The PDK used here is ASAP7 with modified .lib files: the timing, capacitance and power values were changed, while the .lef, .gds and wire RC files are unchanged. All results below are for the modified .lib, and differ from what the original PDK gives.

`src/rtl/snn_input_loader.sv`:
```
// Writer side of the SNN input image RAM: unpacks UART bytes LSB-first into
// 1-bit pixels, kicks snn_core, and returns the digit as an ASCII byte.
module snn_input_loader #(
  parameter int NUM_PIXELS = 784,
  parameter int ADDR_WIDTH = 10
) (
  input  logic                  clk,
  input  logic                  rst,
  input  logic                  rx_rdy,
  input  logic [7:0]            rx_data,
  output logic                  ram_we,
  output logic [ADDR_WIDTH-1:0] ram_addr,
  output logic                  ram_data,
  output logic                  snn_start,
  input  logic                  snn_done,
  input  logic [3:0]            snn_digit,
  output logic                  tx_start,
  output logic [7:0]            tx_data,
  input  logic                  tx_done,
  output logic                  busy,
  output logic                  overrun
);

  typedef enum logic [2:0] {IDLE, LOAD, START, WAIT_DONE, SEND, WAIT_TX} state_t;

  state_t     state;
  logic [7:0] shreg;
  logic [2:0] bit_cnt;
  logic       pend_vld;
  logic [7:0] pend_data;
  logic       last_wr;
  logic       nxt_vld;
  logic [7:0] nxt_byte;

  // ram_addr always holds the address of the most recent write
  assign last_wr  = ram_we && (ram_addr == ADDR_WIDTH'(NUM_PIXELS - 1));
  assign nxt_vld  = pend_vld || rx_rdy;
  assign nxt_byte = pend_vld ? pend_data : rx_data;
  assign busy     = (state != IDLE);

  always_ff @(posedge clk) begin
    if (rst) begin
      state     <= IDLE;
      shreg     <= '0;
      bit_cnt   <= '0;
      pend_vld  <= 1'b0;
      pend_data <= '0;
      ram_we    <= 1'b0;
      ram_addr  <= '0;
      ram_data  <= 1'b0;
      snn_start <= 1'b0;
      tx_start  <= 1'b0;
      tx_data   <= '0;
      overrun   <= 1'b0;
    end else begin
      snn_start <= 1'b0;
      tx_start  <= 1'b0;
      if (rx_rdy && (state inside {START, WAIT_DONE, SEND, WAIT_TX}))
        overrun <= 1'b1;
      case (state)
        IDLE: if (rx_rdy) begin
          shreg    <= rx_data;
          ram_data <= rx_data[0];
          ram_we   <= 1'b1;
          ram_addr <= '0;
          bit_cnt  <= '0;
          state    <= LOAD;
        end
        LOAD: begin
          if (last_wr) begin
            // a byte still waiting here has no room in this image
            ram_we    <= 1'b0;
            snn_start <= 1'b1;
            pend_vld  <= 1'b0;
            if (nxt_vld) overrun <= 1'b1;
            state     <= START;
          end else if (ram_we && bit_cnt != 3'd7) begin
            shreg    <= shreg >> 1;
            ram_data <= shreg[1];
            ram_addr <= ram_addr + 1'b1;
            bit_cnt  <= bit_cnt + 3'd1;
            if (rx_rdy) begin
              if (pend_vld) overrun <= 1'b1;
              else begin
                pend_vld  <= 1'b1;
                pend_data <= rx_data;
              end
            end
          end else if (nxt_vld) begin
            shreg    <= nxt_byte;
            ram_data <= nxt_byte[0];
            ram_we   <= 1'b1;
            ram_addr <= ram_addr + 1'b1;
            bit_cnt  <= '0;
            if (pend_vld) begin
              pend_vld  <= rx_rdy;
              pend_data <= rx_data;
            end
          end else begin
            ram_we <= 1'b0;
          end
        end
        START: state <= WAIT_DONE;
        WAIT_DONE: if (snn_done) begin
          tx_start <= 1'b1;
          tx_data  <= (snn_digit < 4'd10) ? (8'h30 + {4'h0, snn_digit}) : 8'h3F;
          state    <= SEND;
        end
        SEND: state <= WAIT_TX;
        WAIT_TX: if (tx_done) state <= IDLE;
        default: state <= IDLE;
      endcase
    end
  end

endmodule
```
`config.mk`:
```
export PLATFORM = asap7
export DESIGN_NAME = snn_input_loader
export DESIGN_NICKNAME = d
export VERILOG_FILES = /design/src/rtl/snn_input_loader.sv
export SDC_FILE = /design/constraint.sdc
export NUM_CORES = 1
export LEC_CHECK = 0
export BC_NLDM_LIB_FILES = /design/modified/asap7sc7p5t_AO_RVT_FF_nldm_211120.lib /design/modified/asap7sc7p5t_INVBUF_RVT_FF_nldm_220122.lib /design/modified/asap7sc7p5t_OA_RVT_FF_nldm_211120.lib /design/modified/asap7sc7p5t_SIMPLE_RVT_FF_nldm_211120.lib /design/modified/asap7sc7p5t_SEQ_RVT_FF_nldm_220123.lib
export BUFFER_PORTS_ARGS = -buffer_cell BUFx2_ASAP7_75t_R
export CAP_MARGIN = 20
export CORE_AREA = 1.2 1.2 10.4 15.1
export CORNER = BC
export DETAILED_ROUTE_END_ITERATION = 10
export DIE_AREA = 0 0 11.6 16.3
export PLACE_DENSITY = 0.47
export SKIP_CTS_REPAIR_TIMING = 1
export SLEW_MARGIN = 20
export SYNTH_ARGS = -nofsm -noshare
export SYNTH_HDL_FRONTEND = slang
export SYNTH_SLANG_ARGS = --single-unit
```
`constraint.sdc`:
```
# times in ps, capacitances in fF
create_clock -name clk -period 250 [get_ports clk]
set_input_delay 0 -clock clk [delete_from_list [all_inputs] [get_ports clk]]
set_output_delay 0 -clock clk [all_outputs]
set_load 1 [all_outputs]
```
`asap7_excerpts/config.mk`:
```
# Excerpt of asap7/config.mk
# The design's config.mk overrides what is set with ?=.
export DONT_USE_CELLS          = *x1p*_ASAP7* *xp*_ASAP7*
export DONT_USE_CELLS          += SDF* ICG*
export IO_PLACER_H             ?= M4
export IO_PLACER_V             ?= M5
export PLACE_DENSITY ?= 0.60
export MIN_ROUTING_LAYER       ?= M2
export MIN_CLK_ROUTING_LAYER   ?= M4
export MAX_ROUTING_LAYER       ?= M7
```
`asap7_excerpts/tech.lef`:
```
# Excerpt of asap7/lef/asap7_tech_1x_201209.lef
LAYER M1
  TYPE ROUTING ;
  DIRECTION VERTICAL ;
  PITCH 0.036 ;
  WIDTH 0.018 ;
END M1
LAYER M2
  TYPE ROUTING ;
  DIRECTION HORIZONTAL ;
  WIDTH 0.018 ;
  PITCH 0.045 0.036 ;
END M2
LAYER M3
  TYPE ROUTING ;
  DIRECTION VERTICAL ;
  PITCH 0.036 ;
  WIDTH 0.018 ;
END M3
LAYER M4
  TYPE ROUTING ;
  DIRECTION HORIZONTAL ;
  PITCH 0.048 ;
  WIDTH 0.024 ;
END M4
LAYER M5
  TYPE ROUTING ;
  DIRECTION VERTICAL ;
  PITCH 0.048 ;
  WIDTH 0.024 ;
END M5
LAYER M6
  TYPE ROUTING ;
  DIRECTION HORIZONTAL ;
  PITCH 0.064 ;
  WIDTH 0.032 ;
END M6
LAYER M7
  TYPE ROUTING ;
  DIRECTION VERTICAL ;
  PITCH 0.064 ;
  WIDTH 0.032 ;
  TYPE ROUTING ;
  DIRECTION VERTICAL ;
END M7
# Excerpt of asap7/lef/asap7sc7p5t_28_R_1x_220121a.lef
SITE asap7sc7p5t
  CLASS CORE ;
  SIZE 0.054 BY 0.270 ;
END asap7sc7p5t
```
`asap7_excerpts/setRC.tcl`:
```
# Excerpt of asap7/setRC.tcl
# Resistance in kohm and capacitance in fF, per um of wire. Final timing uses extracted values instead.
set_layer_rc -layer M2 -resistance 4.62311E-02 -capacitance 1.84542E-01
set_layer_rc -layer M3 -resistance 3.63251E-02 -capacitance 1.53955E-01
set_layer_rc -layer M4 -resistance 2.03083E-02 -capacitance 1.89434E-01
set_layer_rc -layer M5 -resistance 1.93005E-02 -capacitance 1.71593E-01
set_layer_rc -layer M6 -resistance 1.18619E-02 -capacitance 1.76146E-01
set_layer_rc -layer M7 -resistance 1.25311E-02 -capacitance 1.47030E-01
set_wire_rc -signal -resistance 3.23151E-02 -capacitance 1.73323E-01
set_wire_rc -clock -resistance 5.13971E-02 -capacitance 1.44549E-01
```
`asap7_excerpts/modified/cells.lib`:
```
/* Modified .lib (not the original ASAP7 values) */
/* Excerpt of the modified library that the flow read. Cells: for some kinds of gate, the type with
   the most instances after synthesis (run 1). Some cells of the worst setup path after layout (run
   1) are included. Some of that path's arcs have their delay table, with only the index points near
   the path's slews and loads. Where several tables fit an arc's edges, the slowest sets its delay;
   tables that set no delay on this path are left out. Further tables are examples, with their first
   few index points only. Units and nominal conditions, the same in each file, are given once. Other
   cells, attributes and tables are omitted. */
/* /design/modified/asap7sc7p5t_AO_RVT_FF_nldm_211120.lib (modified) */
library (asap7sc7p5t_AO_RVT_FF_nldm_211120) {
  delay_model : table_lookup;
  capacitive_load_unit (1,ff);
  leakage_power_unit : "1pW";
  time_unit : "1ps";
  voltage_unit : "1V";
  nom_voltage : 0.77;
  lu_table_template (delay_template_7x7_x1) {
    variable_1 : input_net_transition;
    variable_2 : total_output_net_capacitance;
  }
  power_lut_template (power_template_7x7_x1) {
    variable_1 : input_transition_time;
    variable_2 : total_output_net_capacitance;
  }
  cell (AO221x1_ASAP7_75t_R) {
    area : 0.1458;
    pin (Y) {
      direction : output;
      function : "(A1 * A2) + (B1 * B2) + (C)";
      max_capacitance : 46.08;
      timing () {
        related_pin : "A2";
        timing_sense : positive_unate;
        timing_type : combinational;
        when : "(A1 * !B1 * !B2 * !C)";
        cell_rise (delay_template_7x7_x1) {
          index_1 ("20, 40, 80");
          index_2 ("0.72, 1.44, 2.88");
          values ( \
            "22.4063, 24.9351, 29.2555", \
            "25.6833, 28.2563, 32.6339", \
            "30.7008, 33.3327, 37.8057" \
          );
        }
      }
    }
    pin (A1) {
      direction : input;
      capacitance : 0.692205;
      rise_capacitance : 0.682282;
      fall_capacitance : 0.692205;
    }
    pin (A2) {
      direction : input;
      capacitance : 0.64708;
      rise_capacitance : 0.643326;
      fall_capacitance : 0.64708;
    }
    pin (B1) {
      direction : input;
      capacitance : 0.752974;
      rise_capacitance : 0.752956;
      fall_capacitance : 0.752974;
    }
    pin (B2) {
      direction : input;
      capacitance : 0.709614;
      rise_capacitance : 0.709614;
      fall_capacitance : 0.702915;
    }
    pin (C) {
      direction : input;
      capacitance : 0.705424;
      rise_capacitance : 0.695228;
      fall_capacitance : 0.705424;
    }
  }
  cell (AO32x1_ASAP7_75t_R) {
    area : 0.11664;
    leakage_power () {
      value : 58.3555;
    }
    pin (Y) {
      direction : output;
      function : "(A1 * A2 * A3) + (B1 * B2)";
      max_capacitance : 46.08;
      internal_power () {
        related_pin : "B2";
        when : "(!A1 * !A2 * !A3 * B1)";
        rise_power (power_template_7x7_x1) {
          index_1 ("5, 10");
          index_2 ("0.72, 1.44");
          values ( \
            "0.124922, 0.129467", \
            "0.121367, 0.125594" \
          );
        }
      }
    }
    pin (A1) {
      direction : input;
      capacitance : 0.733832;
      rise_capacitance : 0.727364;
      fall_capacitance : 0.733832;
    }
    pin (A2) {
      direction : input;
      capacitance : 0.620053;
      rise_capacitance : 0.620053;
      fall_capacitance : 0.615632;
    }
    pin (A3) {
      direction : input;
      capacitance : 0.683031;
      rise_capacitance : 0.683031;
      fall_capacitance : 0.678258;
    }
    pin (B1) {
      direction : input;
      capacitance : 0.6414;
      rise_capacitance : 0.64041;
      fall_capacitance : 0.6414;
    }
    pin (B2) {
      direction : input;
      capacitance : 0.584877;
      rise_capacitance : 0.584877;
      fall_capacitance : 0.578101;
    }
  }
}
/* /design/modified/asap7sc7p5t_INVBUF_RVT_FF_nldm_220122.lib (modified) */
library (asap7sc7p5t_INVBUF_RVT_FF_nldm_211120) {
  lu_table_template (delay_template_7x7_x1) {
    variable_1 : input_net_transition;
    variable_2 : total_output_net_capacitance;
  }
  cell (BUFx2_ASAP7_75t_R) {
    area : 0.0729;
    leakage_power () {
      value : 49.5778;
    }
    pin (Y) {
      direction : output;
      function : "A";
      max_capacitance : 92.16;
      timing () {
        related_pin : "A";
        timing_sense : positive_unate;
        timing_type : combinational;
        cell_rise (delay_template_7x7_x1) {
          index_1 ("5, 10, 20");
          index_2 ("1.44, 2.88");
          values ( \
            "16.1696, 19.0837", \
            "18.1125, 21.0192", \
            "21.5557, 24.4443" \
          );
        }
      }
    }
    pin (A) {
      direction : input;
      capacitance : 0.703991;
      rise_capacitance : 0.703991;
      fall_capacitance : 0.703581;
    }
  }
  cell (INVx1_ASAP7_75t_R) {
    area : 0.04374;
    leakage_power () {
      value : 19.5697;
    }
    pin (Y) {
      direction : output;
      function : "!A";
      max_capacitance : 46.08;
      timing () {
        related_pin : "A";
        timing_sense : negative_unate;
        timing_type : combinational;
        cell_rise (delay_template_7x7_x1) {
          index_1 ("5, 10, 20");
          index_2 ("0.72, 1.44, 2.88");
          values ( \
            "5.40546, 7.46082, 11.4855", \
            "6.94372, 9.21103, 13.2176", \
            "9.12066, 12.1323, 16.878" \
          );
        }
      }
    }
    pin (A) {
      direction : input;
      capacitance : 0.861482;
      rise_capacitance : 0.861434;
      fall_capacitance : 0.861482;
    }
  }
}
/* /design/modified/asap7sc7p5t_OA_RVT_FF_nldm_211120.lib (modified) */
library (asap7sc7p5t_OA_RVT_FF_nldm_211120) {
  lu_table_template (delay_template_7x7_x1) {
    variable_1 : input_net_transition;
    variable_2 : total_output_net_capacitance;
  }
  power_lut_template (power_template_7x7_x1) {
    variable_1 : input_transition_time;
    variable_2 : total_output_net_capacitance;
  }
  cell (OA21x2_ASAP7_75t_R) {
    area : 0.10206;
    leakage_power () {
      value : 65.1162;
    }
    pin (Y) {
      direction : output;
      function : "(A1 * B) + (A2 * B)";
      max_capacitance : 92.16;
      timing () {
        related_pin : "A1";
        timing_sense : positive_unate;
        timing_type : combinational;
        cell_rise (delay_template_7x7_x1) {
          index_1 ("5, 10, 20");
          index_2 ("1.44, 2.88");
          values ( \
            "14.6755, 17.05", \
            "16.0468, 18.4218", \
            "18.6759, 21.0265" \
          );
        }
      }
      internal_power () {
        related_pin : "B";
        when : "(!A1 * A2)";
        rise_power (power_template_7x7_x1) {
          index_1 ("5, 10");
          index_2 ("1.44, 2.88");
          values ( \
            "0.216678, 0.226705", \
            "0.21079, 0.220152" \
          );
        }
      }
    }
    pin (A1) {
      direction : input;
      capacitance : 0.735845;
      rise_capacitance : 0.726043;
      fall_capacitance : 0.735845;
    }
    pin (A2) {
      direction : input;
      capacitance : 0.771703;
      rise_capacitance : 0.771703;
      fall_capacitance : 0.771621;
    }
    pin (B) {
      direction : input;
      capacitance : 0.757222;
      rise_capacitance : 0.757222;
      fall_capacitance : 0.74881;
    }
  }
}
/* /design/modified/asap7sc7p5t_SIMPLE_RVT_FF_nldm_211120.lib (modified) */
library (asap7sc7p5t_SIMPLE_RVT_FF_nldm_250407) {
  lu_table_template (delay_template_7x7) {
    variable_1 : input_net_transition;
    variable_2 : total_output_net_capacitance;
  }
  cell (AND3x1_ASAP7_75t_R) {
    area : 0.08748;
    cell_leakage_power : 36.7549;
    leakage_power () {
      value : 36.7549;
    }
    pin (Y) {
      direction : output;
      function : "(A * B * C)";
      max_capacitance : 46.08;
    }
    pin (A) {
      direction : input;
      capacitance : 0.685988;
      rise_capacitance : 0.685043;
      fall_capacitance : 0.685988;
    }
    pin (B) {
      direction : input;
      capacitance : 0.643069;
      rise_capacitance : 0.643069;
      fall_capacitance : 0.63134;
    }
    pin (C) {
      direction : input;
      capacitance : 0.677688;
      rise_capacitance : 0.677688;
      fall_capacitance : 0.665152;
    }
  }
  cell (AND3x4_ASAP7_75t_R) {
    area : 0.20412;
    pin (Y) {
      direction : output;
      function : "(A * B * C)";
      max_capacitance : 184.32;
      timing () {
        related_pin : "B";
        timing_sense : positive_unate;
        timing_type : combinational;
        cell_fall (delay_template_7x7) {
          index_1 ("20, 40");
          index_2 ("5.76, 11.52, 23.04");
          values ( \
            "42.4416, 49.1161, 60.8942", \
            "52.3646, 59.1243, 70.9424" \
          );
        }
      }
    }
    pin (A) {
      direction : input;
      capacitance : 1.13952;
      rise_capacitance : 1.13739;
      fall_capacitance : 1.13952;
    }
    pin (B) {
      direction : input;
      capacitance : 1.09275;
      rise_capacitance : 1.09275;
      fall_capacitance : 1.05885;
    }
    pin (C) {
      direction : input;
      capacitance : 1.13;
      rise_capacitance : 1.13;
      fall_capacitance : 1.09494;
    }
  }
  cell (NAND2x1_ASAP7_75t_R) {
    area : 0.08748;
    cell_leakage_power : 59.1485;
    leakage_power () {
      value : 59.1485;
    }
    pin (Y) {
      direction : output;
      function : "(!A) + (!B)";
      max_capacitance : 46.08;
      timing () {
        related_pin : "A";
        timing_sense : negative_unate;
        timing_type : combinational;
        cell_rise (delay_template_7x7) {
          index_1 ("5, 10");
          index_2 ("0.72, 1.44, 2.88");
          values ( \
            "9.30593, 11.7086, 16.3792", \
            "11.2728, 13.6898, 18.3922" \
          );
        }
      }
    }
    pin (A) {
      direction : input;
      capacitance : 1.08977;
      rise_capacitance : 1.08977;
      fall_capacitance : 1.05576;
    }
    pin (B) {
      direction : input;
      capacitance : 1.09136;
      rise_capacitance : 1.08973;
      fall_capacitance : 1.09136;
    }
  }
  cell (NOR2x1_ASAP7_75t_R) {
    area : 0.08748;
    cell_leakage_power : 22.4777;
    leakage_power () {
      value : 22.4777;
    }
    pin (Y) {
      direction : output;
      function : "(!A * !B)";
      max_capacitance : 46.08;
    }
    pin (A) {
      direction : input;
      capacitance : 1.44896;
      rise_capacitance : 1.40016;
      fall_capacitance : 1.44896;
    }
    pin (B) {
      direction : input;
      capacitance : 1.46857;
      rise_capacitance : 1.46857;
      fall_capacitance : 1.46597;
    }
  }
  cell (NOR2x2_ASAP7_75t_R) {
    area : 0.1458;
    pin (Y) {
      direction : output;
      function : "(!A * !B)";
      max_capacitance : 92.16;
      timing () {
        related_pin : "A";
        timing_sense : negative_unate;
        timing_type : combinational;
        cell_rise (delay_template_7x7) {
          index_1 ("20, 40");
          index_2 ("5.76, 11.52");
          values ( \
            "19.7322, 28.9329", \
            "23.9503, 34.4222" \
          );
        }
      }
    }
    pin (A) {
      direction : input;
      capacitance : 2.80405;
      rise_capacitance : 2.71158;
      fall_capacitance : 2.80405;
    }
    pin (B) {
      direction : input;
      capacitance : 2.96135;
      rise_capacitance : 2.96135;
      fall_capacitance : 2.95574;
    }
  }
  cell (OR3x1_ASAP7_75t_R) {
    area : 0.08748;
    cell_leakage_power : 57.5173;
    leakage_power () {
      value : 57.5173;
    }
    pin (Y) {
      direction : output;
      function : "(A) + (B) + (C)";
      max_capacitance : 46.08;
    }
    pin (A) {
      direction : input;
      capacitance : 0.627547;
      rise_capacitance : 0.627547;
      fall_capacitance : 0.626368;
    }
    pin (B) {
      direction : input;
      capacitance : 0.58866;
      rise_capacitance : 0.577402;
      fall_capacitance : 0.58866;
    }
    pin (C) {
      direction : input;
      capacitance : 0.620417;
      rise_capacitance : 0.607836;
      fall_capacitance : 0.620417;
    }
  }
  cell (OR4x1_ASAP7_75t_R) {
    area : 0.10206;
    pin (Y) {
      direction : output;
      function : "(A) + (B) + (C) + (D)";
      max_capacitance : 46.08;
      timing () {
        related_pin : "D";
        timing_sense : positive_unate;
        timing_type : combinational;
        cell_fall (delay_template_7x7) {
          index_1 ("10, 20, 40");
          index_2 ("1.44, 2.88, 5.76");
          values ( \
            "29.148, 33.85, 41.7729", \
            "30.6621, 35.3639, 43.2724", \
            "33.0999, 37.8695, 45.8455" \
          );
        }
      }
    }
    pin (A) {
      direction : input;
      capacitance : 0.630653;
      rise_capacitance : 0.630653;
      fall_capacitance : 0.629165;
    }
    pin (B) {
      direction : input;
      capacitance : 0.589099;
      rise_capacitance : 0.578058;
      fall_capacitance : 0.589099;
    }
    pin (C) {
      direction : input;
      capacitance : 0.587841;
      rise_capacitance : 0.575679;
      fall_capacitance : 0.587841;
    }
    pin (D) {
      direction : input;
      capacitance : 0.605225;
      rise_capacitance : 0.592003;
      fall_capacitance : 0.605225;
    }
  }
  cell (OR5x1_ASAP7_75t_R) {
    area : 0.11664;
    pin (Y) {
      direction : output;
      function : "(A) + (B) + (C) + (D) + (E)";
      max_capacitance : 46.08;
      timing () {
        related_pin : "C";
        timing_sense : positive_unate;
        timing_type : combinational;
        cell_fall (delay_template_7x7) {
          index_1 ("10, 20");
          index_2 ("2.88, 5.76");
          values ( \
            "39.0094, 47.5047", \
            "40.7989, 49.2955" \
          );
        }
      }
    }
    pin (A) {
      direction : input;
      capacitance : 0.544646;
      rise_capacitance : 0.544646;
      fall_capacitance : 0.542819;
    }
    pin (B) {
      direction : input;
      capacitance : 0.501579;
      rise_capacitance : 0.490641;
      fall_capacitance : 0.501579;
    }
    pin (C) {
      direction : input;
      capacitance : 0.499655;
      rise_capacitance : 0.488186;
      fall_capacitance : 0.499655;
    }
    pin (D) {
      direction : input;
      capacitance : 0.500045;
      rise_capacitance : 0.487685;
      fall_capacitance : 0.500045;
    }
    pin (E) {
      direction : input;
      capacitance : 0.539183;
      rise_capacitance : 0.526036;
      fall_capacitance : 0.539183;
    }
  }
  cell (TIELOx1_ASAP7_75t_R) {
    area : 0.04374;
    cell_leakage_power : 0.668569;
    leakage_power () {
      value : 0.668569;
    }
    pin (L) {
      direction : output;
      function : "0";
    }
  }
  cell (XOR2x2_ASAP7_75t_R) {
    area : 0.16038;
    cell_leakage_power : 104.095;
    leakage_power () {
      value : 104.095;
    }
    pin (Y) {
      direction : output;
      function : "(A * !B) + (!A * B)";
      max_capacitance : 92.16;
      timing () {
        related_pin : "A";
        timing_sense : non_unate;
        timing_type : combinational;
        cell_rise (delay_template_7x7) {
          index_1 ("5, 10, 20");
          index_2 ("1.44, 2.88");
          values ( \
            "27.461, 30.5343", \
            "29.2053, 32.2836", \
            "32.239, 35.3198" \
          );
        }
      }
    }
    pin (A) {
      direction : input;
      capacitance : 1.04562;
      rise_capacitance : 0.964655;
      fall_capacitance : 1.04562;
    }
    pin (B) {
      direction : input;
      capacitance : 1.13583;
      rise_capacitance : 1.13583;
      fall_capacitance : 1.12896;
    }
  }
}
/* /design/modified/asap7sc7p5t_SEQ_RVT_FF_nldm_220123.lib (modified) */
library (asap7sc7p5t_SEQ_RVT_FF_nldm_220123) {
  lu_table_template (delay_template_7x7) {
    variable_1 : input_net_transition;
    variable_2 : total_output_net_capacitance;
  }
  power_lut_template (passive_power_template_7x1) {
    variable_1 : input_transition_time;
  }
  cell (DFFHQNx1_ASAP7_75t_R) {
    area : 0.2916;
    leakage_power () {
      value : 78.363;
    }
    pin (QN) {
      direction : output;
      function : "IQN";
      max_capacitance : 46.08;
    }
    pin (CLK) {
      direction : input;
      capacitance : 0.53245;
      rise_capacitance : 0.527798;
      fall_capacitance : 0.53245;
      internal_power () {
        when : "(!D * !QN)";
        fall_power (passive_power_template_7x1) {
          index_1 ("5, 10, 20");
          values ( \
            "0.489058, 0.485111, 0.481597" \
          );
        }
      }
    }
    pin (D) {
      direction : input;
      capacitance : 0.633777;
      rise_capacitance : 0.633777;
      fall_capacitance : 0.631641;
    }
    ff (IQN,IQNN) {
      clocked_on : "CLK";
      next_state : "!D";
    }
  }
  cell (DFFHQNx2_ASAP7_75t_R) {
    area : 0.30618;
    pin (QN) {
      direction : output;
      function : "IQN";
      max_capacitance : 92.16;
      timing () {
        related_pin : "CLK";
        timing_sense : non_unate;
        timing_type : rising_edge;
        cell_fall (delay_template_7x7) {
          index_1 ("20, 40, 80");
          index_2 ("1.44, 2.88");
          values ( \
            "49.4906, 54.0633", \
            "53.9204, 58.4894", \
            "59.7121, 64.2859" \
          );
        }
      }
    }
    pin (CLK) {
      direction : input;
      capacitance : 0.532398;
      rise_capacitance : 0.527763;
      fall_capacitance : 0.532398;
    }
    pin (D) {
      direction : input;
      capacitance : 0.633984;
      rise_capacitance : 0.633984;
      fall_capacitance : 0.631821;
    }
    ff (IQN,IQNN) {
      clocked_on : "CLK";
      next_state : "!D";
    }
  }
}
```
# results with the modified .lib
# ---- Cells and area after synthesis (run 1), for the excerpt's cell types
# cell_type n total_area_um2
set synth_cell_usage {}
lappend synth_cell_usage {DFFHQNx1 42 12.247}
lappend synth_cell_usage {INVx1 42 1.837}
lappend synth_cell_usage {OA21x2 23 2.347}
lappend synth_cell_usage {AO32x1 16 1.866}
lappend synth_cell_usage {BUFx2 16 1.166}
lappend synth_cell_usage {NAND2x1 13 1.137}
lappend synth_cell_usage {NOR2x1 10 0.875}
lappend synth_cell_usage {AND3x1 9 0.787}
lappend synth_cell_usage {OR3x1 9 0.787}
lappend synth_cell_usage {OR4x1 7 0.714}
lappend synth_cell_usage {OR5x1 5 0.583}
lappend synth_cell_usage {AO221x1 3 0.437}
lappend synth_cell_usage {XOR2x2 1 0.160}
lappend synth_cell_usage {NOR2x2 1 0.146}
lappend synth_cell_usage {TIELOx1 1 0.044}
lappend synth_cell_usage {{other types (20)} 76 9.200}
lappend synth_cell_usage {{all cells} 274 34.336}

# ---- Slew, load and delay along the final worst setup path (run 1)
# With extracted wires. A load is pins plus wire; the timer also models wire resistance, so a delay can differ from the table's value at that load.
dict set report layout_path_start {
  kind {flip-flop to flip-flop}
  launch_clock_arrival_ps 57.4
}
# cell_type arc edges wire_delay_in_ps in_slew_ps load_cap_fF cell_delay_ps out_arrival_ps
set layout_arcs {}
lappend layout_arcs {DFFHQNx2 {CLK to QN} {rise to fall} 0.0 26.8 1.54 51.3 108.7}
lappend layout_arcs {OR4x1 {D to Y} {fall to fall} 0.1 18.3 1.74 31.3 140.1}
lappend layout_arcs {OR5x1 {C to Y} {fall to fall} 0.2 15.6 5.70 48.1 188.4}
lappend layout_arcs {AND3x4 {B to Y} {fall to fall} 0.3 37.6 6.95 52.2 240.9}
lappend layout_arcs {NOR2x2 {A to Y} {fall to rise} 0.9 23.5 8.84 24.5 266.4}
lappend layout_arcs {AO221x1 {A2 to Y} {rise to rise} 0.2 39.6 0.68 25.5 292.0}
dict set report layout_path_end {
  arrival_time_ps 292.1
  required_time_ps 299.1
  path_slack_ps 7.0
}

# results with the modified .lib
==> impl_results.md, run 1 <==
* Run status: finished, final reports clean
* Critical path fanouts, max at 9
* Power share of the clock group at 40.0%
* P&R area growth vs syn at 32.7%
* Comb pwr share at 25.2%
* Core area at 123 sq um
* Die area at 189 sq um
* WP buf/inv at 0
* Crit path arrival time at 292 ps
* DRT Wirelength at 838 um
* Drt pass-1 iters at 4
* Syn Inst Count at 274
* Critical Path RT at 299 ps
* Die Ht at 16.3 um
* Asr flop ratio synth at 0%
* Distinct cells, synth at 35
* Clock transition at path regs at 28 ps
* Sw frac at 34.8%
* P_int at 348 uW
* Final Power at 534 uW
* Worst-margin pin slew at 99.0 ps
* First-pass GRT wire length at 1270 um
* Max cap viols at 0
* Kind of start point of the critical path: register
* Worst Hold Class: in2reg
* Vias/cell at 6.12
* Avg Cell Area, Syn at 0.125 sq um
* Placed insts at 425
* Delay-heaviest family, CP: simple AND/OR/NAND/NOR gates
* Sequential group share of total power at 34.9%
* Wl on M2 at 303 um
* Post-route DRC violation count at 0
* Main synth FF type: DFFHQNx1
* Fin. Hold Viols at 0
* Die width at 11.6 um
* Num ports at 41
* Final Setup Violations at 0
* Psw at 186 uW
* Drt wl/cell at 1.77 um
* NumNets Final at 390
* Number of global-route vias before repair at 2,605
* Min Tclk post-route at 243 ps
* WS Path Type: reg2reg
* M3 wire length at 455 um
* Area contributors post-synth: DFFHQNx1 36%, OA21x2 6.8%, AO32x1 5.4%, OA211x2 5.4%, INVx1 5.4%
* WL M4 at 52 um
* Peak supply drop at 4.86 mV
* Starting Density at 27.9%
* Max Slew Vio Count at 0
* Critical Path End Type: register
* Fin crit share at 97.2%
* Area of the mapped netlist at 34.3 sq um
* H-tree depth at 2
* Crit-path max cell delay at 52 ps
* Skew-Pair Late Insertion Delay at 58 ps
* Leakage power at 17.1 nW
* Diode count at 0
* TritonCTS clock tree: done
* RSZ-0062 raised after global routing: no
* Critical-path cell list: OR4x1 > OR5x1 > AND3x4 > NOR2x2 > AO221x1
* Top cell type's share of synthesized area at 35.7%
* Remaining global-route overflow at 0
* Critical-path top delay cell: AND3x4
* Seq/Total Area, Yosys at 35.7%
* Vias at 2,901
* Fin cells at 474
* Skew final at 3.56 ps
* Yosys warning count at 1
* Rel. slew slack at 69.1%
* DPL Wire Length at 623 um
* Overall Global Routing Usage at 5.27%
* ANT nets after route at 0
* Max Clk Rate at 4120 MHz
* PortBufs at 38
* Number of DRC markers in iteration 0 at 69
* Root Driver: BUFx4
* CTS max path bufs at 2
* PD cells at 11,700 nW/um^2
* Share of cells above drive strength 1 at 48.1%
* Largest net degree at the start of global routing at 24
* Gp weighted congestion at 0.593
* Flop and latch count out of synthesis at 42
* CTS Sinks at 42
* FP Rows at 50
* Yosys top cell by area: DFFHQNx1
* TritonCTS Buffers at 5
## path summary, 6_finish.rpt
path | start | to | slack [ps] | cells after the start
min reg2reg | shreg[7] | shreg[7] | 48 | 1
min | snn_done | tx_start | 3 | 5
max | ram_addr[0] | ram_addr[7] | 7 | 5
max reg2reg | ram_addr[0] | ram_addr[7] | 7 | 5
## cell type report
cell class | count | area [sq um]
tie | 2 | 0.0875
multi-input combinational | 167 | 18.3
tap | 100 | 2.92
sequential | 42 | 12.3
fill | 636 | 77.7
clock buffer | 6 | 0.948
clock inverter | 2 | 0.175
inverter | 42 | 1.84
timing repair buffer | 113 | 8.97
## cells in the final DEF, fill, tap and decap left out, types with 2 or more instances in the layout
cell type,synthesis,routed
AND5x1,4,4
BUFx2,16,79
DFFHQNx1,42,39
OR2x2,4,4
OR5x1,5,5
AO32x1,16,16
AND4x1,4,4
DFFHQNx2,0,3
AOI21x1,9,9
NOR2x2,1,2
OR4x1,7,7
AND2x2,4,4
NAND3x1,4,4
NAND2x1,13,13
BUFx4,1,5
OA211x2,16,16
AO221x1,3,3
OR3x1,9,9
BUFx3,1,30
AOI211x1,3,3
AND3x1,9,8
NOR3x1,3,3
INVx1,42,42
BUFx6f,3,4
TIELOx1,1,2
NOR2x1,10,9
OAI21x1,5,5
OA21x2,23,23
AO21x1,9,9
## sequential cells by signal, indices dropped and copies added, names as in the netlist
signal,count
ram_addr,10
pend_data,8
shreg,8
tx_data,5
bit_cnt,3
state,3
overrun,1
pend_vld,1
ram_we,1
snn_start,1
tx_start,1
## per-layer routing
layer / vias up / part of all wire [%] / global-route usage, %
M7: - / 0 / 0
M6: 0 / 0 / 0
M5: 0 / 3.1 / 1.80
M4: 29 / 6.2 / 1.95
M3: 113 / 54 / 11.9
M2: 1585 / 36 / 9.77
M1: 1174 / - / -
## metrics by stage
| stage | instance area, sq um | hold slack, ps | TNS, ps | setup slack [ps] | util (%) |
|---|---|---|---|---|---|
| finish | 45.5 | 3.02 | 0 | 7.04 | 37.0 |
| global route | 45.5 | 4.75 | 0 | 3.40 | 37.0 |
| CTS | 42.5 | -40.1 | 0 | 0.987 | 34.5 |
| detailed placement | 41.4 | 25.1 | 0 | 5.95 | 33.6 |
| global placement | 41.4 | 24.9 | 0 | 8.34 | 33.6 |
| floorplan | 34.7 | 8.65 | -276 | -21.0 | - |
## synth_stat cells, types with 3 or more instances
library cell	count
AOI21x1	9
AOI211x1	3
OR4x1	7
AND2x2	4
AO221x1	3
OR5x1	5
OR3x1	9
NAND3x1	4
BUFx2	16
AO21x1	9
AND4x1	4
AO32x1	16
NOR3x1	3
AND5x1	4
NAND2x1	13
BUFx6f	3
INVx1	42
OR2x2	4
AND3x1	9
OA21x2	23
NOR2x1	10
OAI21x1	5
DFFHQNx1	42
OA211x2	16
## tightest hold or removal path, delay by kind of cell
family / cells / cell delay (ps)
buf+inv: 3 / 39
simple gates: 2 / 36
## power by group through the flow
stage	combinational, mW	sequential [mW]	clock [mW]
finish	0.134	0.186	0.214
global route	0.140	0.187	0.224
CTS	0.121	0.186	0.217
detailed placement	0.120	0.193	0
global placement	0.120	0.193	0
floorplan	0.0919	0.194	0
## cell families (layout without fill, tap and decap cells)
kind of cell              Yosys count  count (layout)  synth area share [%]
and+or+nand+nor                    80              80                  23.5
AOI/OAI and AO/OA                  86              86                  28.9
xor gates and xnor gates            1               1                 0.467
DFF                                42              42                  35.7
buffers and inverters              64             163                  11.3
other                               1               2                 0.127
(Power assumes the default switching activity.)
==> run 2, diff against run 1 <==
--- a/config.mk
+++ b/config.mk
@@ -5,14 +5,15 @@
 export SDC_FILE = /design/constraint.sdc
 export NUM_CORES = 1
 export LEC_CHECK = 0
+export ABC_AREA = 1
 export BC_NLDM_LIB_FILES = /design/modified/asap7sc7p5t_AO_RVT_FF_nldm_211120.lib /design/modified/asap7sc7p5t_INVBUF_RVT_FF_nldm_220122.lib /design/modified/asap7sc7p5t_OA_RVT_FF_nldm_211120.lib /design/modified/asap7sc7p5t_SIMPLE_RVT_FF_nldm_211120.lib /design/modified/asap7sc7p5t_SEQ_RVT_FF_nldm_220123.lib
 export BUFFER_PORTS_ARGS = -buffer_cell BUFx2_ASAP7_75t_R
 export CAP_MARGIN = 20
-export CORE_AREA = 1.2 1.2 10.4 15.1
+export CORE_AREA = 1.2 1.2 11.1 16.2
 export CORNER = BC
 export DETAILED_ROUTE_END_ITERATION = 10
-export DIE_AREA = 0 0 11.6 16.3
-export PLACE_DENSITY = 0.47
+export DIE_AREA = 0 0 12.3 17.4
+export PLACE_DENSITY = 0.46
 export SKIP_CTS_REPAIR_TIMING = 1
 export SLEW_MARGIN = 20
 export SYNTH_ARGS = -nofsm -noshare
# results with the modified .lib
==> run 2 against run 1 <==
Compared with the run above: design area up 9.6%; critical path depth is 3 higher; count of clock-buffer cells in the layout rose by 1; combinational power grew to 4.5 times the previous value; synthesized cell count increased by 17%; final cell count up 9.9%; clock power down 17%; power is 93% higher; non-clock buffer count shrank 12; worst hold slack gained 1.1 ps; highest routed layer unchanged; wire length up 9.1%.
==> impl_results.md, run 2 <==
* Run status: finished, final reports clean
* Layout Cell Area excl Fill at 49.9 sq um (+9.6%)
* Final Setup Violations at 0 (unchanged)
* Largest regs: ram_addr x10, pend_data x8, shreg x8
* Setup WS pre-CTS at -4.23 ps (-10.2 ps)
* Critical-path top delay cell: DFFHQNx2
* Number of DRC markers in iteration 0 at 61 (-12%)
* Skew final at 4.81 ps (+1.25 ps)
* Starting Density at 27.3% (-0.56 points)
* CTS max path bufs at 2 (unchanged)
* Root Driver: BUFx4
* Top cell type's share of synthesized area at 30.7% (-4.9 points)
* Post-route DRC violation count at 0 (unchanged)
* Flop and latch count out of synthesis at 42 (unchanged)
* PortBufs at 38 (unchanged)
* First-pass GRT wire length at 1370 um (+7.8%)
* Remaining global-route overflow at 0 (unchanged)
* Critical Path RT at 293 ps (-6 ps)
* Register name with the most flops: ram_addr
* Highest-count cells in the layout ignoring fill and taps: 72 x BUFx2, 37 x AO21x1, 37 x DFFHQNx1
* Distinct cells, synth at 33 (-5.7%)
* Drt wl/cell at 1.75 um (-0.77%)
* WL M4 at 52 um (unchanged)
* Syn Inst Count at 320 (+17%)
* Vias at 3,050 (+5.1%)
* Avg Cell Area, Syn at 0.125 sq um (-0.59%)
* Setup TNS at 0 ps (unchanged)
* Diode count at 0 (unchanged)
* Leakage power at 19.1 nW (+12%)
* WP buf/inv at 1 (+1)
* Fin crit share at 96.3% (-0.88 points)
* Worst Setup Slack, final at 9.24 ps (+2.20 ps)
* Fin. Hold Viols at 0 (unchanged)
* Overall Global Routing Usage at 5.02% (-0.25 points)
* Wl on M2 at 349 um (+15%)
* Reg area at 12.3 sq um (+0.24%)
* Kind of start point of the critical path: register
* Yosys warning count at 1 (unchanged)
* P&R area growth vs syn at 25.3%
* Hold depth at 5 (unchanged)
* Top post-synthesis cells by count: 42 x DFFHQNx1, 37 x AO21x1, 34 x INVx1
* Crit-path max cell delay at 63 ps (+10 ps)
* Delay-heaviest family, CP: simple AND/OR/NAND/NOR gates
* WS Path Type: reg2reg
* Fillers at 740 (+16%)
* Top-count cell post-synth: DFFHQNx1
* Number of global-route vias before repair at 2,875 (+10%)
* Rel. slew slack at 67.2% (-1.9 points)
* Final Power at 1.03 mW (+93%)
* Multi-input logic area at 23.5 sq um (+28%)
* Die area at 214 sq um (+13%)
* H-tree depth at 2 (unchanged)
* Largest net degree at the start of global routing at 28 (+17%)
* Area of the mapped netlist at 39.9 sq um (+16%)
* TritonCTS Buffers at 5 (unchanged)
* Share of cells above drive strength 1 at 41.6% (-6.5 points)
* NumNets Final at 427 (+9.5%)
* WP depth at 8 (+3)
* Seq/Total Area, Yosys at 30.7% (-4.9 points)
* PD cells at 20,600 nW/um^2 (+76%)
* R2R cell count at 8 (+3)
* CTS Sinks at 42 (unchanged)
* RSZ-0062 raised after global routing: yes
* DPL Wire Length at 663 um (+6.5%)
* Fin cells at 521 (+9.9%)
* Asr flop ratio synth at 0% (unchanged)
* Max Clk Rate at 4150 MHz (+0.92%)
* Critical-path cell list: INVx2 > NOR2x1 > NAND3x1 > NOR2x1 > NAND2x1 > OA21x2 > NAND3x1 > AOI21x1
* Area contributors post-synth: DFFHQNx1 31%, AO21x1 8.1%, AOI21x1 7.6%, NAND2x1 6.8%, OA21x2 6.4%
* Placed Area at 46.4 sq um (+12%)
* Placed insts at 477 (+12%)
* Worst-margin pin slew at 105 ps (+5.97 ps)
* Skew-Pair Late Insertion Delay at 57 ps (about the same)
* Uppermost layer routed: M5
* Min Tclk post-route at 241 ps (-2.20 ps)
* Max Slew Vio Count at 0 (unchanged)
* TritonCTS clock tree: done
* Crit path arrival time at 284 ps (-8 ps)
* Gp weighted congestion at 0.515 (-13%)
* Die width at 12.3 um (+6.0%)
* Core area at 146 sq um (+18%)
* ANT nets after route at 0 (unchanged)
* Yosys top cell by area: DFFHQNx1
* Max cap viols at 0 (unchanged)
* DRT Wirelength at 914 um (+9.1%)
* Critical Path End Type: register
* Die Ht at 17.4 um (+6.7%)
* Num ports at 41 (unchanged)
* M3 wire length at 494 um (+8.6%)
* Vias/cell at 5.85 (-4.3%)
* Number of flip-flops in the largest register at 10 (unchanged)
* Drt pass-1 iters at 2 (-2)
* Main synth FF type: DFFHQNx1
* Clock transition at path regs at 25 ps (-2 ps)
* Peak supply drop at 4.64 mV (-4.6%)
* Worst Hold Class: in2reg
* Most common cell after layout, fill and taps aside: BUFx2
* FP Rows at 55 (+10%)
* Critical path fanouts, max at 8 (-1)
==> run 2: cell count changes in the layout (fill, tap and decap cells not counted), sizes merged, moves of 9 or more <==
cell	change
OAI21	+11
NOR2	+9
AO32	-16
AO21	+28
NAND3	+11
AOI21	+17
OA211	-12
BUF	-11
NAND2	+21
OR3	-10
==> run 2: cells by family after synthesis <==
family,share of synthesized area (%)
compound gates,32.7
buf+inv,10.6
flops,30.7
other cells,0.110
simple gates,23.9
xor+xnor,2.01
==> run 2: cell type report <==
| type | count | share of cell area (%) |
|---|---|---|
| inverters | 40 | 3.80 |
| repair buffers | 101 | 15.9 |
| flip-flops and latches | 42 | 24.7 |
| clock inverters | 1 | 0.146 |
| tie cells | 2 | 0.175 |
| clock buffers | 7 | 1.66 |
| repair inverters | 1 | 0.117 |
| multi-input cells | 217 | 47.1 |
| well taps | 110 | 6.42 |
==> run 2: worst paths after layout <==
path                              startpoint            to  slack [ps]
worst max-delay path             ram_addr[7]  pend_data[5]           9
worst min-delay path            snn_digit[2]    tx_data[1]           4
worst max register to register   ram_addr[7]  pend_data[5]           9
worst min register to register    bit_cnt[1]    bit_cnt[1]          50
==> run 2: worst reg2reg max path, stage by stage (launching register included) <==
cell,delay (ps)
DFFHQNx2,63
INVx2,18
NOR2x1,15
NAND3x1,23
NOR2x1,22
NAND2x1,24
OA21x2,34
NAND3x1,19
AOI21x1,10
==> run 2: per-stage QoR <==
| stage | hold WS [ps] | utilization [%] |
|---|---|---|
| 2_1_floorplan | 8.65 | - |
| 3_3_place_gp | 28.9 | 31.8 |
| 3_5_place_dp | 28.9 | 31.8 |
| 4_1_cts | -34.5 | 32.4 |
| 5_1_grt | 2.32 | 34.2 |
| 6_report | 4.14 | 34.2 |
==> run 2: power breakdown <==
group          switching, mW  leakage, nW  internal, mW  total [mW]
clock network         0.0943        0.407        0.0830       0.177
logic                  0.364         15.0         0.232       0.597
registers             0.0378         3.69         0.217       0.255
total                  0.497         19.1         0.533        1.03
==> run 2: routing by layer <==
| layer | track usage, % | vias up |
|---|---|---|
| M5 | 1.08 | 0 |
| M6 | 0 | 0 |
| M3 | 11.3 | 102 |
| M2 | 9.88 | 1675 |
| M7 | 0 | - |
| M4 | 1.83 | 17 |
| M1 | - | 1256 |
==> run 3, diff against run 2 <==
--- a/config.mk
+++ b/config.mk
@@ -9,13 +9,15 @@
 export BC_NLDM_LIB_FILES = /design/modified/asap7sc7p5t_AO_RVT_FF_nldm_211120.lib /design/modified/asap7sc7p5t_INVBUF_RVT_FF_nldm_220122.lib /design/modified/asap7sc7p5t_OA_RVT_FF_nldm_211120.lib /design/modified/asap7sc7p5t_SIMPLE_RVT_FF_nldm_211120.lib /design/modified/asap7sc7p5t_SEQ_RVT_FF_nldm_220123.lib
 export BUFFER_PORTS_ARGS = -buffer_cell BUFx2_ASAP7_75t_R
 export CAP_MARGIN = 20
+export CELL_PAD_IN_SITES_DETAIL_PLACEMENT = 0
+export CELL_PAD_IN_SITES_GLOBAL_PLACEMENT = 1
 export CORE_AREA = 1.2 1.2 11.1 16.2
 export CORNER = BC
 export DETAILED_ROUTE_END_ITERATION = 10
 export DIE_AREA = 0 0 12.3 17.4
-export PLACE_DENSITY = 0.46
+export PLACE_DENSITY = 0.55
 export SKIP_CTS_REPAIR_TIMING = 1
-export SLEW_MARGIN = 20
+export SLEW_MARGIN = 40
 export SYNTH_ARGS = -nofsm -noshare
 export SYNTH_HDL_FRONTEND = slang
 export SYNTH_SLANG_ARGS = --single-unit
# results with the modified .lib
==> run 3 against run 2 <==
Compared with the run above: clock skew decreased by 1.3 ps; count of clock-buffer cells in the layout increased by 1; largest power group unchanged; sequential share of layout area decreased by 0.087 points; global-route usage decreased by 0.059 points.
==> impl_results.md, run 3 (synthesized netlist as in run 2, its figures left out) <==
* Run status: finished, final reports clean
* Num ports at 41 (unchanged)
* WS Path Type: reg2reg
* TritonCTS clock tree: done
* Critical path fanouts, max at 5 (-3)
* PD cells at 20,300 nW/um^2 (-1.6%)
* Largest regs: ram_addr x10, pend_data x8, shreg x8
* Peak supply drop at 4.06 mV (-12%)
* Starting Density at 27.3% (unchanged)
* Final Setup Violations at 0 (unchanged)
* Largest net degree at the start of global routing at 28 (unchanged)
* Clock transition at path regs at 24 ps (about the same)
* CTS max path bufs at 2 (unchanged)
* Critical Path RT at 298 ps (+5 ps)
* Leakage power at 19.2 nW (+0.48%)
* Die Ht at 17.4 um (unchanged)
* Fin. Hold Viols at 0 (unchanged)
* Remaining global-route overflow at 0 (unchanged)
* DPL Wire Length at 659 um (-0.69%)
* P&R area growth vs syn at 25.6%
* Final Power at 1.01 mW (-1.4%)
* Hold WS at 1.76 ps (-2.38 ps)
* Vias at 2,958 (-3.0%)
* PortBufs at 38 (unchanged)
* Die width at 12.3 um (unchanged)
* NumNets Final at 430 (+0.70%)
* Max cap viols at 0 (unchanged)
* FP Rows at 55 (unchanged)
* Most common cell after layout, fill and taps aside: BUFx2
* Overall Global Routing Usage at 4.96% (-0.059 points)
* First-pass GRT wire length at 1350 um (-1.5%)
* Kind of start point of the critical path: register
* Fillers at 760 (+2.7%)
* Fin cells at 524 (+0.58%)
* Vias/cell at 5.65 (-3.6%)
* Share of cells above drive strength 1 at 41.8% (+0.18 points)
* Drt wl/cell at 1.65 um (-5.8%)
* Number of flip-flops in the largest register at 10 (unchanged)
* Highest-count cells in the layout ignoring fill and taps: 73 x BUFx2, 38 x DFFHQNx1, 37 x AO21x1
* Fin crit share at 95.8% (-0.47 points)
* Critical Path End Type: register
* Post-route DRC violation count at 0 (unchanged)
* Crit path arrival time at 288 ps (+4 ps)
* CTS Sinks at 42 (unchanged)
* Register name with the most flops: ram_addr
* Rel. slew slack at 68.3% (+1.1 points)
* Max Slew Vio Count at 0 (unchanged)
* Max Clk Rate at 4170 MHz (+0.49%)
* Gp weighted congestion at 0.516 (+0.25%)
* Core area at 146 sq um (unchanged)
* Root Driver: BUFx4
* Number of global-route vias before repair at 2,751 (-4.3%)
* Placed Area at 46.6 sq um (+0.44%)
* Worst Setup Slack, final at 10.4 ps (+1.17 ps)
* Placed insts at 480 (+0.63%)
* TritonCTS Buffers at 5 (unchanged)
* Diode count at 0 (unchanged)
* H-tree depth at 2 (unchanged)
* Skew-Pair Late Insertion Delay at 56 ps (-2 ps)
* Min Tclk post-route at 240 ps (-1.17 ps)
* Skew final at 3.48 ps (-1.33 ps)
* RSZ-0062 raised after global routing: no
* Worst-margin pin slew at 101 ps (-3.64 ps)
* Worst Hold Class: in2reg
* DRT Wirelength at 866 um (-5.3%)
* Number of DRC markers in iteration 0 at 12 (-80%)
* Setup WS pre-CTS at -6.64 ps (-2.41 ps)
* Die area at 214 sq um (unchanged)
* ANT nets after route at 0 (unchanged)
* Drt pass-1 iters at 2 (unchanged)
* Layout Cell Area excl Fill at 50.1 sq um (+0.23%)
[run 3: path summary, 6_finish.rpt]
check                    start          to  slack (ps)  depth (start not counted)
hold reg to reg     bit_cnt[1]  bit_cnt[1]          51                          2
hold / removal    snn_digit[0]  tx_data[0]           2                          4
setup / recovery   ram_addr[1]    shreg[0]          10                          9
setup reg to reg   ram_addr[1]    shreg[0]          10                          9
[run 3: cell type report]
class	count	area [sq um]	area share (%)
Clock buffer	8	0.831	1.66
Inverter	40	1.90	3.79
Multi-Input combinational cell	216	23.4	46.8
Sequential cell	42	12.3	24.6
Tap cell	110	3.21	6.41
Tie cell	2	0.0875	0.175
Timing Repair Buffer	105	8.27	16.5
Timing Repair inverter	1	0.0583	0.117
[run 3: worst max-delay path: stages, from the launching register on]
cell and delay, ps:
DFFHQNx2 56, NOR2x2 24, NAND2x2 23, INVx3 10, NAND3x2 13, OAI21x1 16, OAI21x1 23, BUFx3 30
OA21x2 18, OA21x2 14
[run 3: where the power goes]
group / switching [mW] / internal [mW] / total [mW]
clock network: 0.0880 / 0.0768 / 0.165
registers: 0.0369 / 0.217 / 0.254
logic: 0.360 / 0.236 / 0.596
total: 0.484 / 0.530 / 1.01
[run 3: stage by stage]
step / TNS (ps) / utilization, %
global route: 0 / 34.3
global placement: -17.2 / 31.9
CTS: 0 / 32.5
floorplan: -259 / -
detailed placement: -31.0 / 31.9
finish: 0 / 34.3
[run 3: metal layers]
layer  GRT usage, %  vias to the layer above  part of all wire, %  routed length (um)
M6                0                        0                    0                   0
M5             1.34                        0                  1.8                  16
M1                -                     1260                    -                   -
M7                0                        -                    0                   0
M4             1.62                       20                  3.9                  34
M2             9.68                     1588                   39                 335
M3             11.2                       90                   55                 480
